### src/rtl/sprite_defs.sv
// Shared definitions for the sprite evaluator and the sprite line renderer:
// table size, hit descriptor layout and evaluator state encodings.
package sprite_defs;

    localparam int SPR_COUNT = 64;
    localparam int SPR_SEL_W = 6;

    localparam int HIT_X_W   = 9;
    localparam int HIT_IDX_W = 10;
    localparam int HIT_ROW_W = 4;
    localparam int HIT_PAL_W = 2;
    localparam int HIT_W     = 33;

    localparam int HIT_HFLIP_LSB = 0;
    localparam int HIT_PRI_LSB   = 1;
    localparam int HIT_PAL_LSB   = 2;
    localparam int HIT_ROW_LSB   = 4;
    localparam int HIT_IDX_LSB   = 8;
    localparam int HIT_X_LSB     = 18;
    localparam int HIT_SEL_LSB   = 27;

    typedef enum logic [0:0] {
        ST_IDLE = 1'b0,
        ST_SCAN = 1'b1
    } eval_state_t;

    function automatic logic [HIT_W-1:0] pack_hit(
        input logic [SPR_SEL_W-1:0] sel,
        input logic [HIT_X_W-1:0]   x,
        input logic [HIT_IDX_W-1:0] idx,
        input logic [HIT_ROW_W-1:0] row,
        input logic [HIT_PAL_W-1:0] pal,
        input logic                 pri,
        input logic                 hflip
    );
        logic [HIT_W-1:0] h;
        h = '0;
        h[HIT_SEL_LSB +: SPR_SEL_W] = sel;
        h[HIT_X_LSB   +: HIT_X_W]   = x;
        h[HIT_IDX_LSB +: HIT_IDX_W] = idx;
        h[HIT_ROW_LSB +: HIT_ROW_W] = row;
        h[HIT_PAL_LSB +: HIT_PAL_W] = pal;
        h[HIT_PRI_LSB]              = pri;
        h[HIT_HFLIP_LSB]            = hflip;
        return h;
    endfunction

endpackage

### src/rtl/sprite_hit_fifo.sv
// First-word-fall-through FIFO for hit descriptors; storage is plain
// distributed RAM, pointers reset asynchronously and clear on flush.
module sprite_hit_fifo #(
    parameter int WIDTH = 33,
    parameter int DEPTH = 16
) (
    input  logic             clk,
    input  logic             reset,
    input  logic             i_flush,
    input  logic             i_push,
    input  logic [WIDTH-1:0] i_data,
    input  logic             i_pop,
    output logic             o_valid,
    output logic [WIDTH-1:0] o_data
);
    localparam int AW = (DEPTH > 1) ? $clog2(DEPTH) : 1;

    logic [WIDTH-1:0] r_mem [DEPTH];
    logic [AW-1:0]    r_wr_ptr;
    logic [AW-1:0]    r_rd_ptr;
    logic [AW:0]      r_count;
    logic             w_do_push;
    logic             w_do_pop;

    assign o_valid   = (r_count != '0);
    assign o_data    = r_mem[r_rd_ptr];
    assign w_do_push = i_push && (r_count != (AW+1)'(DEPTH));
    assign w_do_pop  = i_pop && o_valid;

    always_ff @(posedge clk) begin
        if (w_do_push && !i_flush)
            r_mem[r_wr_ptr] <= i_data;
    end

    always_ff @(posedge clk or posedge reset) begin
        if (reset) begin
            r_wr_ptr <= '0;
            r_rd_ptr <= '0;
            r_count  <= '0;
        end else if (i_flush) begin
            r_wr_ptr <= '0;
            r_rd_ptr <= '0;
            r_count  <= '0;
        end else begin
            if (w_do_push) r_wr_ptr <= r_wr_ptr + 1'b1;
            if (w_do_pop)  r_rd_ptr <= r_rd_ptr + 1'b1;
            case ({w_do_push, w_do_pop})
                2'b10:   r_count <= r_count + 1'b1;
                2'b01:   r_count <= r_count - 1'b1;
                default: r_count <= r_count;
            endcase
        end
    end

endmodule

### src/rtl/sprite_eval.sv
// Per-scanline sprite evaluator: walks the 64 attribute entries once per
// line_start and queues up to MAX_HITS render descriptors for the renderer.
//   state   | meaning
//   IDLE    | waiting for line_start, spr_sel holds its last value
//   SCAN    | evaluating sprite spr_sel this cycle, one entry per clock
module sprite_eval
    import sprite_defs::*;
#(
    parameter int MAX_HITS = 16
) (
    input  logic                 clk,
    input  logic                 reset,
    input  logic                 line_start,
    input  logic [7:0]           next_line,
    output logic [SPR_SEL_W-1:0] spr_sel,
    input  logic [8:0]           spr_x,
    input  logic [7:0]           spr_y,
    input  logic [9:0]           spr_idx,
    input  logic                 spr_priority,
    input  logic [1:0]           spr_palette,
    input  logic                 spr_h16,
    input  logic                 spr_vflip,
    input  logic                 spr_hflip,
    output logic                 hit_valid,
    input  logic                 hit_ready,
    output logic [HIT_W-1:0]     hit_data,
    output logic                 eval_busy,
    output logic                 eval_done,
    output logic                 spr_overflow
);
    localparam int CNT_W = $clog2(MAX_HITS) + 1;
    localparam logic [CNT_W-1:0] MAX_CNT = CNT_W'(MAX_HITS);

    eval_state_t          r_state;
    eval_state_t          w_state_next;
    logic [7:0]           r_line;
    logic [SPR_SEL_W-1:0] r_sel;
    logic [CNT_W-1:0]     r_hit_cnt;
    logic                 r_overflow;
    logic                 r_done;

    logic                 w_scan;
    logic                 w_last;
    logic [7:0]           w_row8;
    logic [3:0]           w_hmax;
    logic                 w_hit;
    logic [3:0]           w_row;
    logic                 w_room;
    logic                 w_push;
    logic [HIT_W-1:0]     w_entry;

    assign w_scan = (r_state == ST_SCAN);
    assign w_last = (r_sel == SPR_SEL_W'(SPR_COUNT - 1));

    // Mod-256 subtraction lets sprites straddle the Y=255 -> 0 boundary.
    assign w_row8 = r_line - spr_y;
    assign w_hmax = spr_h16 ? 4'd15 : 4'd7;
    assign w_hit  = w_scan && (w_row8 <= {4'b0000, w_hmax});
    assign w_row  = spr_vflip ? (w_hmax - w_row8[3:0]) : w_row8[3:0];
    assign w_room = (r_hit_cnt < MAX_CNT);
    assign w_push = w_hit && w_room && !line_start;

    assign w_entry = pack_hit(r_sel, spr_x, spr_idx, w_row, spr_palette,
                              spr_priority, spr_hflip);

    always_ff @(posedge clk or posedge reset) begin
        if (reset) r_state <= ST_IDLE;
        else       r_state <= w_state_next;
    end

    always_comb begin
        w_state_next = r_state;
        case (r_state)
            ST_IDLE: if (line_start) w_state_next = ST_SCAN;
            ST_SCAN: begin
                if (line_start)  w_state_next = ST_SCAN;
                else if (w_last) w_state_next = ST_IDLE;
            end
            default: w_state_next = ST_IDLE;
        endcase
    end

    always_ff @(posedge clk or posedge reset) begin
        if (reset) begin
            r_line     <= '0;
            r_sel      <= '0;
            r_hit_cnt  <= '0;
            r_overflow <= 1'b0;
            r_done     <= 1'b0;
        end else if (line_start) begin
            r_line     <= next_line;
            r_sel      <= '0;
            r_hit_cnt  <= '0;
            r_overflow <= 1'b0;
            r_done     <= 1'b0;
        end else begin
            r_done <= w_scan && w_last;
            if (w_scan && !w_last) r_sel <= r_sel + 1'b1;
            if (w_hit) begin
                if (w_room) r_hit_cnt  <= r_hit_cnt + 1'b1;
                else        r_overflow <= 1'b1;
            end
        end
    end

    sprite_hit_fifo #(
        .WIDTH (HIT_W),
        .DEPTH (MAX_HITS)
    ) u_fifo (
        .clk     (clk),
        .reset   (reset),
        .i_flush (line_start),
        .i_push  (w_push),
        .i_data  (w_entry),
        .i_pop   (hit_ready),
        .o_valid (hit_valid),
        .o_data  (hit_data)
    );

    assign spr_sel      = r_sel;
    assign eval_busy    = w_scan;
    assign eval_done    = r_done;
    assign spr_overflow = r_overflow;

endmodule

### config.mk
export PLATFORM = ihp-sg13g2
export DESIGN_NAME = sprite_eval
export DESIGN_NICKNAME = d
export VERILOG_FILES = /design/src/rtl/sprite_defs.sv /design/src/rtl/sprite_hit_fifo.sv /design/src/rtl/sprite_eval.sv
export SDC_FILE = /design/constraint.sdc
export NUM_CORES = 1
export LEC_CHECK = 0
export ABC_AREA = 1
export BUFFER_PORTS_ARGS = -buffer_cell sg13g2_buf_4
export CAP_MARGIN = 25
export CELL_PAD_IN_SITES_DETAIL_PLACEMENT = 1
export CELL_PAD_IN_SITES_GLOBAL_PLACEMENT = 2
export CORE_ASPECT_RATIO = 0.5
export CORE_MARGIN = 20
export CORE_UTILIZATION = 38
export CTS_BUF_LIST = sg13g2_buf_4
export DETAILED_ROUTE_END_ITERATION = 7
export PLACE_DENSITY = 0.84
export SYNTH_ARGS = -nofsm -noshare
export SYNTH_HDL_FRONTEND = slang
export SYNTH_HIERARCHICAL = 1
export SYNTH_SLANG_ARGS = --single-unit
export TNS_END_PERCENT = 30
### constraint.sdc
create_clock -name clk -period 2.6 [get_ports clk]
set_input_delay 0.52 -clock clk [delete_from_list [all_inputs] [get_ports clk]]
set_output_delay 0.52 -clock clk [all_outputs]
set_load 0.01 [all_outputs]
==> impl_metrics.csv, run 1 <==
group,metric,value,unit
sta,worst_pin_slew,0.343,ns
finish,stdcell_count,3984,
sta,drv_fanout,1,
finish,areaGrowthSynthToFinish,20.6,%
status,status,"finished, violations left",
sta,skew,0.0271,ns
clock_tree,worstSkewPairLatency,0.52,ns
worst_setup_path,reg2reg_from,"r_line[1]",
power_and_ir_drop,netSwitchingFraction,0.186,
clock_tree,clk_pin_slew_worst_paths,0.05,ns
sta,hold_ws,0.167,ns
sta,fin_setup_tns,0,ns
synthesis,syn_inst,2997,
worst_setup_path,end_kind,"primary output",
clock_tree,cts.sinks,563,
placed_design,portBuffers,87,
detailed_routing,routedWlPerCell,30.0,um
detailed_routing,metal3_length,55200,um
sta,rsz0062_at_grt,"yes",
worst_setup_path,r2r_cells,27,
grt,grt_start_max_net_pins,17,
synthesis,yosys_warnings,4,
detailed_routing,wl,120000,um
sta,relSlewSlack,0.863,
die,num_rows,66,
finish,final_nets,3979,
detailed_routing,routed.top_layer,"Metal4",
worst_setup_path,slowest_delay,0.28,ns
detailed_routing,ant_nets,0,
power_and_ir_drop,power_frac_seq,0.687,
detailed_routing,wl_metal2,62700,um
detailed_routing,drt_iter0_drc,849,
grt,grt_pass1_vias,24500,
worst_setup_path,crit_buf_inv,4,
clock_tree,cts_buffer_depth,3,
die,initial_core_util,0.385,
detailed_routing,drc,0,
power_and_ir_drop,vdd_drop_max,0.0120,V
die,core,126000,um2
worst_setup_path,critPathArrivalTime,1.91,ns
worst_setup_path,worstReg2RegEnd,"u_fifo/r_mem[2][19]",
clock_tree,cts_tree,"done",
power_and_ir_drop,power.switching,3270,uW
grt,grt.overflow.total,0,
clock_tree,htree_levels,4,
synthesis,synth_seq_area_share,0.568,
synthesis,syn-cell-area,48500,um2
hold_path,hold_depth,3,
grt,grt_pass1_wl,180000,um
power_and_ir_drop,clock_power_share,0.221,
power_and_ir_drop,combinationalPowerShare,0.092,
detailed_routing,dr_wl_metal4,1620,um
sta,min_period_over_period,0.935,
sta,timing.final.max_slew_violations,0,
worst_setup_path,r2r_setup_slack,0.25,ns
finish,num_antenna_cells,0,
detailed_routing,viasPerCell,5.69,
worst_setup_path,worstSetupStartpointType,"flop",
clock_tree,holdBufCountCts,0,
clock_tree,cts_root_buf,"buf_4",
worst_setup_path,cp.required,2.08,ns
placed_design,hpwl,90800,um
sta,setup_violations,0,
finish,final_core_util,0.465,
die,die_h,293,um
clock_tree,cts_made_buffers,111,
worst_setup_path,path_common_cell,"buf_4",
detailed_routing,drt_pre_antenna_iters,4,
sta,fmax,411,MHz
die,dieWidth,545,um
worst_setup_path,cp_cell_sequence,"nand2_1 -> buf_4 -> buf_1 -> buf_4 -> o21ai_1 -> nor4_1 -> nor3_2 -> nor2_2 -> buf_4",
power_and_ir_drop,power.leakage,4.12,uW
status,violations,"max-fanout violations",
placed_design,place_congestion,0.460,
die,num_io_pins,88,
die,nWellTaps,0,
power_and_ir_drop,p_int,14300,uW
worst_setup_path,worstSetupPathType,"flop to primary output",
die,die-area,160000,um2
synthesis,synth-main-ff-cell,"dfrbpq_1",
sta,fin_crit,2.43,ns
flow_run,maxCapViolCount,0,
worst_setup_path,worstPathMaxFanout,8,
power_and_ir_drop,power_density,300,nW/um2
grt,antenna_found_initial,0,
worst_setup_path,cp-startpoint,"u_fifo/r_rd_ptr[0]",
finish,drive_above_1_share,0.140,
worst_setup_path,cp_slowest_cell,"dfrbpq_2",
worst_setup_path,cp_top_family,"buffers and inverters",
hold_path,hp-class,"input pin to flop",
synthesis,yosysUniqueCellTypes,32,
detailed_routing,route.vias.total,22700,
hold_path,min_to,"u_fifo/r_mem[14][19]",
hold_path,hp-start,"spr_x[1]",
grt,grtUsageTotal,0.0956,
synthesis,ys_ff_latch,563,
placed_design,placedCellCount,3807,
sta,hold_viol_final,0,
synthesis,syn_area_per_cell,16.2,um2
synthesized netlist by cell type, types with 15 or more instances:
master    count  share of area
nor3_1       64          0.012
buf_1       109          0.016
a221oi_1     16         0.0048
nand2_1     587          0.088
xnor2_1      15         0.0045
a22oi_1      31         0.0069
nand2_2      25         0.0056
o21ai_1     687           0.13
nand3_1      28         0.0052
dfrbpq_1    563           0.57
nand2b_1     29         0.0054
buf_8        42          0.020
a21oi_1     166          0.031
buf_4        29         0.0087
inv_1       198          0.022
nor2_1      244          0.036
nor4_1       37         0.0083
buf_2        59          0.011
how the worst max path moves through the flow:
| stage | slack (ns) | end | depth (start not counted) |
|---|---|---|---|
| 2_1_floorplan | 0.14 | u_fifo/r_mem[4][27] | 27 |
| 3_3_place_gp | -0.15 | u_fifo/r_mem[14][4] | 23 |
| 3_5_place_dp | -0.34 | u_fifo/r_mem[2][19] | 29 |
| 4_1_cts | 0.002 | hit_data[4] | 8 |
| 5_1_grt | -0.04 | hit_data[1] | 9 |
| 6_report | 0.17 | hit_data[1] | 9 |
flip-flops by register name (all words and copies together) (netlist names):
signal	flops
r_hit_cnt	5
u_fifo/r_count	5
u_fifo/r_wr_ptr	4
spr_sel	6
eval_busy	1
spr_overflow	1
r_line	8
eval_done	1
u_fifo/r_mem	528
u_fifo/r_rd_ptr	4
tightest hold or removal path, stage by stage:
cell	delay (ns)
buf_4	0.06
nand2_1	0.04
o21ai_1	0.04
what timing repair did:
item                       4_1_cts  5_1_grt
pin swaps                        0        7
resized for setup               41       85
setup buffers                    4       11
setup endpoints to repair       33      240
cell families after synthesis:
| kind of cell | Yosys count | synth area share |
|---|---|---|
| AO/OA/AOI/OAI | 904 | 0.172 |
| AND/OR/NAND/NOR | 1056 | 0.170 |
| XOR/XNOR | 18 | 0.00538 |
| multiplexers | 10 | 0.00374 |
| other | 1 | 0.000150 |
| flip-flops | 563 | 0.568 |
| buffers and inverters | 445 | 0.0798 |
cell usage in the layout (no fill, tap or decap), drive strengths merged, types with 3 or more instances in the layout:
master and n:
buf 649, dfrbpq 563, nor4 37, nand3 28, nand2b 29, nor3 65
nor2 255, tiehi 528, nor2b 16, and3 6, a221oi 16, a21oi 168
a22oi 31, mux2 10, inv 256, xnor2 15, nand3b 5, o21ai 687
nand2 612, xor2 3
stage by stage:
step,setup slack [ns],area (um2),total power [uW]
2_1_floorplan,0.144,52400,13000
3_3_place_gp,-0.147,55900,13800
3_5_place_dp,-0.337,55900,13800
4_1_cts,0.00171,58000,17500
5_1_grt,-0.0369,58500,18100
6_report,0.169,58500,17600
cell type report:
class	count	area, um2
Timing Repair Buffer	536	6760
Inverter	206	1150
Multi-Input combinational cell	1988	17300
Fill cell	8728	67400
Clock buffer	113	1640
Clock inverter	50	290
Sequential cell	563	27600
Tie cell	528	3830
power groups by stage:
stage,Clock [uW],Sequential [uW],Combinational [uW]
2_1_floorplan,0,12200,847
5_1_grt,4240,12100,1830
4_1_cts,3890,12100,1600
3_5_place_dp,0,12200,1570
3_3_place_gp,0,12200,1560
6_report,3880,12100,1620
per-layer routing:
metal | up-vias | global-route usage
Metal5 | - | 0
Metal4 | 0 | 0.000287
Metal3 | 244 | 0.164
Metal2 | 10700 | 0.223
Metal1 | 11700 | -
Note: power is estimated with default switching activity, not from simulation.
==> inputs of run 2 (changes only) <==
--- a/config.mk
+++ b/config.mk
@@ -6,16 +6,16 @@
 export NUM_CORES = 1
 export LEC_CHECK = 0
 export ABC_AREA = 1
-export BUFFER_PORTS_ARGS = -buffer_cell sg13g2_buf_4
 export CAP_MARGIN = 25
 export CELL_PAD_IN_SITES_DETAIL_PLACEMENT = 1
 export CELL_PAD_IN_SITES_GLOBAL_PLACEMENT = 2
 export CORE_ASPECT_RATIO = 0.5
 export CORE_MARGIN = 20
-export CORE_UTILIZATION = 38
+export CORE_UTILIZATION = 43
 export CTS_BUF_LIST = sg13g2_buf_4
 export DETAILED_ROUTE_END_ITERATION = 7
-export PLACE_DENSITY = 0.84
+export DONT_BUFFER_PORTS = 1
+export PLACE_DENSITY = 0.88
 export SYNTH_ARGS = -nofsm -noshare
 export SYNTH_HDL_FRONTEND = slang
 export SYNTH_HIERARCHICAL = 1
==> constraint.sdc (replaced) <==
create_clock -name clk -period 2.4 [get_ports clk]
set_input_delay 0.48 -clock clk [delete_from_list [all_inputs] [get_ports clk]]
set_output_delay 0.48 -clock clk [all_outputs]
set_load 0.01 [all_outputs]
==> run 2 against run 1 <==
  * Combinational power barely moved
  * Global-route usage rose by 0.94 points
  * Worst hold slack got worse by 0.072 ns
  * Via count rose by 0.47%
  * Clock power rose by 9.3%
  * Non-clock buffer count rose by 7
  * The run still ends with max-fanout violations unresolved
  * Design area rose by 4.7%
  * Routed wire length rose by 2.5%
  * Critical path type is now flop to flop
==> impl_metrics.csv, run 2 (synthesis results as in run 1) <==
group,metric,value,unit
placed_design,hpwl,88400,um
detailed_routing,wl,123000,um
detailed_routing,metal3_length,55900,um
die,dieWidth,515,um
die,die_h,278,um
power_and_ir_drop,combinationalPowerShare,0.086,
clock_tree,clk_pin_slew_worst_paths,0.05,ns
power_and_ir_drop,power_density,309,nW/um2
grt,grt_pass1_wl,177000,um
clock_tree,htree_levels,4,
detailed_routing,drc,0,
worst_setup_path,cp_top_family,"simple AND/OR/NAND/NOR gates",
worst_setup_path,cp.required,2.77,ns
clock_tree,cts_buffer_depth,3,
detailed_routing,drt_iter0_drc,977,
flow_run,maxCapViolCount,0,
worst_setup_path,worstPathMaxFanout,6,
status,status,"finished, violations left",
detailed_routing,ant_nets,0,
detailed_routing,routedWlPerCell,30.6,um
worst_setup_path,crit_buf_inv,7,
die,core,111000,um2
clock_tree,cts.sinks,563,
sta,rsz0062_at_grt,"yes",
placed_design,place_congestion,0.469,
finish,final_nets,3984,
power_and_ir_drop,netSwitchingFraction,0.187,
sta,drv_fanout,2,
worst_setup_path,critPathArrivalTime,2.75,ns
grt,grtUsageTotal,0.105,
die,num_rows,62,
power_and_ir_drop,vdd_drop_max,0.00727,V
detailed_routing,wl_metal2,65200,um
placed_design,portBuffers,0,
power_and_ir_drop,power.leakage,3.08,uW
finish,n_fill_cell,7393,
finish,multi_input_area,17500,um2
clock_tree,cts_made_buffers,109,
detailed_routing,routed.top_layer,"Metal4",
finish,drive_above_1_share,0.161,
finish,mostFrequentLayoutCell,"o21ai_1",
finish,num_antenna_cells,0,
finish,final_core_util,0.551,
worst_setup_path,end_kind,"flop",
worst_setup_path,slowest_delay,0.20,ns
finish,regMostFlops,"u_fifo/r_mem",
sta,fmax,421,MHz
status,violations,"max-fanout violations",
die,nWellTaps,0,
placed_design,place_area,55000,um2
finish,seqCellArea,27600,um2
finish,stdcell_area,61300,um2
clock_tree,worstSkewPairLatency,0.50,ns
worst_setup_path,cp_slowest_cell,"dfrbpq_2",
clock_tree,cts_tree,"done",
power_and_ir_drop,p_int,15400,uW
die,initial_core_util,0.436,
sta,fin_crit,2.37,ns
finish,final_cell_mix,"o21ai_1 (687), dfrbpq_1 (558), nand2_1 (535)",
sta,worst_pin_slew,0.315,ns
sta,timing.final.max_slew_violations,0,
power_and_ir_drop,clock_power_share,0.224,
power_and_ir_drop,power.switching,3550,uW
finish,areaGrowthSynthToFinish,26.3,%
grt,antenna_found_initial,0,
sta,setup_violations,0,
die,die-area,143000,um2
clock_tree,cts_root_buf,"buf_4",
grt,grt_start_max_net_pins,28,
die,num_io_pins,88,
worst_setup_path,worstSetupStartpointType,"flop",
detailed_routing,dr_wl_metal4,1440,um
detailed_routing,viasPerCell,5.69,
sta,relSlewSlack,0.875,
sta,min_period_over_period,0.989,
power_and_ir_drop,power_frac_seq,0.690,
grt,grt_pass1_vias,23800,
grt,grt.overflow.total,0,
worst_setup_path,path_common_cell,"nand2_2",
worst_setup_path,worstSetupPathType,"flop to flop",
sta,skew,0.0265,ns
hold_path,hp-class,"input pin to flop",
detailed_routing,route.vias.total,22800,
detailed_routing,drt_pre_antenna_iters,4,
sta,hold_viol_final,0,
finish,largest_reg_flops,528,
run 2: cell count changes in the layout (fill, tap and decap cells not counted), sizes merged:
cell         delta
buf             -8
dlygate4sd3    +15
inv            +14
run 2: what timing repair did:
| item | in CTS | in global routing |
|---|---|---|
| hold buffers | 0 | 15 |
| endpoints found under the setup margin | 109 | 554 |
| gates cloned | 0 | 0 |
| endpoints found under the hold margin | 0 | 24 |
| pin swaps | 5 | 32 |
| setup buffers | 7 | 73 |
| resized for setup | 51 | 404 |
run 2: path summary, 6_finish.rpt:
kind | from | endpoint | slack (ns) | cells past startpoint
max | r_line[1] | u_fifo/r_mem[0][1] | 0.03 | 29
min | spr_palette[1] | u_fifo/r_mem[14][3] | 0.09 | 2
max reg2reg | r_line[1] | u_fifo/r_mem[0][1] | 0.03 | 29
min reg2reg | u_fifo/r_mem[9][18] | u_fifo/r_mem[9][18] | 0.29 | 2
max in group asynchronous | reset | r_line[5] | 1.68 | 3
min in group asynchronous | reset | r_line[2] | 0.19 | 1
run 2: cell type report:
| type | instances | share of cell area |
|---|---|---|
| sequential | 563 | 0.450 |
| multi-input combinational | 1988 | 0.286 |
| timing repair buffer | 543 | 0.149 |
| tie | 528 | 0.0625 |
| clock buffer | 113 | 0.0268 |
| inverter | 206 | 0.0191 |
| clock inverter | 64 | 0.00616 |
run 2: power groups by stage:
stage                     logic (uW)  clock network (uW)  registers [uW]
after global placement          1430                   0           13200
after global routing            1830                4650           13100
after detailed placement        1450                   0           13200
final                           1640                4240           13100
after CTS                       1480                4240           13100
after floorplan                  918                   0           13200
run 2: stage by stage:
| stage | hold WS, ns | power [uW] | cells | setup WS, ns | setup TNS [ns] |
|---|---|---|---|---|---|
| floorplan | 0.265 | 14100 | 3524 | 0.00843 | 0 |
| CTS | 0.0131 | 18800 | 3920 | -0.0516 | -0.149 |
| detailed placement | 0.278 | 14700 | 3736 | -0.305 | -100.74 |
| global placement | 0.275 | 14700 | 3736 | -0.247 | -69.29 |
| global route | 0.00278 | 19500 | 4005 | -0.210 | -47.86 |
| finish | 0.0950 | 18900 | 4005 | 0.0258 | 0 |
run 2: routing by layer:
metal	vias up	GRT usage
Metal2	10700	0.244
Metal5	-	0
Metal4	0	0.000176
Metal1	11800	-
Metal3	225	0.182
==> inputs of run 3 (changes only) <==
--- a/config.mk
+++ b/config.mk
@@ -9,7 +9,6 @@
 export CAP_MARGIN = 25
 export CELL_PAD_IN_SITES_DETAIL_PLACEMENT = 1
 export CELL_PAD_IN_SITES_GLOBAL_PLACEMENT = 2
-export CORE_ASPECT_RATIO = 0.5
 export CORE_MARGIN = 20
 export CORE_UTILIZATION = 43
 export CTS_BUF_LIST = sg13g2_buf_4
==> run 3 against run 2 <==
  * The flow still finishes with violations (max-fanout violations)
  * Sequential power is essentially flat
  * Critical path type unchanged
  * Highest routed layer is now Metal5
  * Utilization down 0.22 points
  * Combinational power grew 4%
  * Worst hold slack got worse by 0.025 ns
  * Setup slack better by 0.0050 ns
  * Routed wire length rose by 1.5%
  * Register-to-register slack about the same
  * Via count grew 2.5%
==> impl_metrics.csv, run 3 (synthesis results as in run 1) <==
group,metric,value,unit
status,status,"finished, violations left",
status,violations,"max-fanout violations",
worst_setup_path,reg2reg_from,"r_line[1]",
power_and_ir_drop,vdd_drop_max,0.00684,V
detailed_routing,viasPerCell,5.82,
finish,drive_above_1_share,0.165,
grt,grtUsageTotal,0.109,
die,die_h,376,um
clock_tree,clk_pin_slew_worst_paths,0.05,ns
finish,areaGrowthSynthToFinish,26.2,%
power_and_ir_drop,power_density,314,nW/um2
sta,setup_ws,0.0308,ns
sta,setup_violations,0,
finish,num_antenna_cells,0,
die,dieWidth,376,um
finish,largest_reg_flops,528,
worst_setup_path,r2r_setup_slack,0.03,ns
hold_path,min_to,"u_fifo/r_mem[3][14]",
placed_design,hpwl,90500,um
clock_tree,cts_buffer_depth,3,
die,core,112000,um2
die,die-area,141000,um2
clock_tree,cts.sinks,563,
worst_setup_path,cp.required,2.82,ns
worst_setup_path,worstReg2RegEnd,"u_fifo/r_mem[8][1]",
detailed_routing,wl,124000,um
clock_tree,htree_levels,4,
worst_setup_path,critPathArrivalTime,2.79,ns
finish,regMostFlops,"u_fifo/r_mem",
detailed_routing,drc,0,
grt,antenna_found_initial,1,
die,nWellTaps,0,
grt,grt.overflow.total,0,
worst_setup_path,path_common_cell,"nand2_2",
grt,grt_pass1_wl,181000,um
placed_design,portBuffers,0,
clock_tree,cts_made_buffers,122,
detailed_routing,ant_nets,0,
placed_design,dpl_worst_slack,-0.190,ns
clock_tree,worstSkewPairLatency,0.55,ns
sta,skew,0.0230,ns
sta,hold_ws,0.0698,ns
grt,grt_start_max_net_pins,19,
hold_path,hp-start,"spr_idx[6]",
die,num_io_pins,88,
clock_tree,cts_tree,"done",
sta,fin_crit,2.37,ns
sta,relSlewSlack,0.877,
worst_setup_path,r2r_cells,28,
finish,final_nets,3994,
sta,timing.final.max_slew_violations,0,
worst_setup_path,end_kind,"flop",
worst_setup_path,worstPathMaxFanout,8,
clock_tree,cts_root_buf,"buf_4",
worst_setup_path,slowest_delay,0.20,ns
sta,min_period_over_period,0.987,
sta,fmax,422,MHz
sta,drv_fanout,1,
detailed_routing,drt_pre_antenna_iters,4,
worst_setup_path,worstSetupPathType,"flop to flop",
sta,hold_viol_final,0,
worst_setup_path,cp_slowest_cell,"dfrbpq_2",
finish,n_fill_cell,7469,
grt,grt_pass1_vias,24300,
detailed_routing,route.vias.total,23300,
worst_setup_path,worstSetupStartpointType,"flop",
detailed_routing,drt_iter0_drc,1118,
sta,rsz0062_at_grt,"yes",
flow_run,maxCapViolCount,0,
hold_path,hold_depth,2,
power_and_ir_drop,power.leakage,3.10,uW
hold_path,hp-class,"input pin to flop",
detailed_routing,routedWlPerCell,31.0,um
sta,worst_pin_slew,0.308,ns
placed_design,place_congestion,0.493,
die,initial_core_util,0.435,
finish,multi_input_area,17700,um2
power_and_ir_drop,finalPower,19300,uW
finish,seqCellArea,27600,um2
die,num_rows,88,
finish,mostFrequentLayoutCell,"o21ai_1",
finish,final_cell_mix,"o21ai_1 (687), dfrbpq_1 (558), nand2_1 (554)",
-- run 3: cell types whose count changed in the layout (fill, tap and decap cells not counted), sizes merged --
cell,previous run,this run
dlygate4sd3,15,32
inv,270,262
buf,641,637
-- run 3: how the worst max path moves through the flow --
| stage | endpoint | from | cells after the start | slack [ns] |
|---|---|---|---|---|
| floorplan | u_fifo/r_mem[4][27] | spr_y[0] | 27 | 0.008 |
| global placement | u_fifo/r_mem[14][27] | spr_y[0] | 24 | -0.20 |
| detailed placement | u_fifo/r_mem[14][5] | spr_y[0] | 27 | -0.19 |
| CTS | hit_data[13] | u_fifo/r_rd_ptr[1] | 10 | -0.08 |
| global route | u_fifo/r_mem[14][27] | r_line[1] | 28 | -0.20 |
| finish | u_fifo/r_mem[8][1] | r_line[1] | 28 | 0.03 |
-- run 3: worst max-delay path, delay by kind of cell (launching register included) --
family	cells	cell delay (ns)
compound gates	2	0.20
buf+inv	5	0.37
flops	1	0.20
simple gates	21	1.46
-- run 3: stage by stage --
stage,util,cell area (um2),TNS [ns],instances
floorplan,-,52400,0,3524
global placement,0.491,54800,-53.55,3728
detailed placement,0.491,54800,-42.37,3728
CTS,0.517,57700,-0.577,3938
global route,0.549,61200,-40.31,4010
finish,0.549,61200,0,4010
-- run 3: timing repair --
| action | CTS | global route |
|---|---|---|
| endpoints found under the hold margin | 29 | 14 |
| hold buffers | 20 | 12 |
| endpoints found under the setup margin | 33 | 510 |
| setup buffers | 5 | 61 |
| resized for setup | 88 | 357 |
| pin swaps | 2 | 44 |
-- run 3: routing by layer --
layer / track usage / vias to the layer above / wire [um] / share of wire
Metal5: 0 / - / 21 / 0.00017
Metal4: 0.000799 / 2 / 2900 / 0.023
Metal3: 0.179 / 445 / 54300 / 0.44
Metal2: 0.265 / 11000 / 67000 / 0.54
Metal1: - / 11800 / - / -
-- run 3: power by group --
group	internal (uW)	switching (uW)	total (uW)
registers	13000	130	13100
logic	660	1040	1700
clock network	2040	2410	4460
-- run 3: layout make-up --
cell class,count,area share
multi-input cells,1988,0.288
tie cells,528,0.0626
flip-flops and latches,563,0.450
clock buffers,129,0.0306
clock inverters,56,0.00530
inverters,206,0.0190
repair buffers,540,0.144
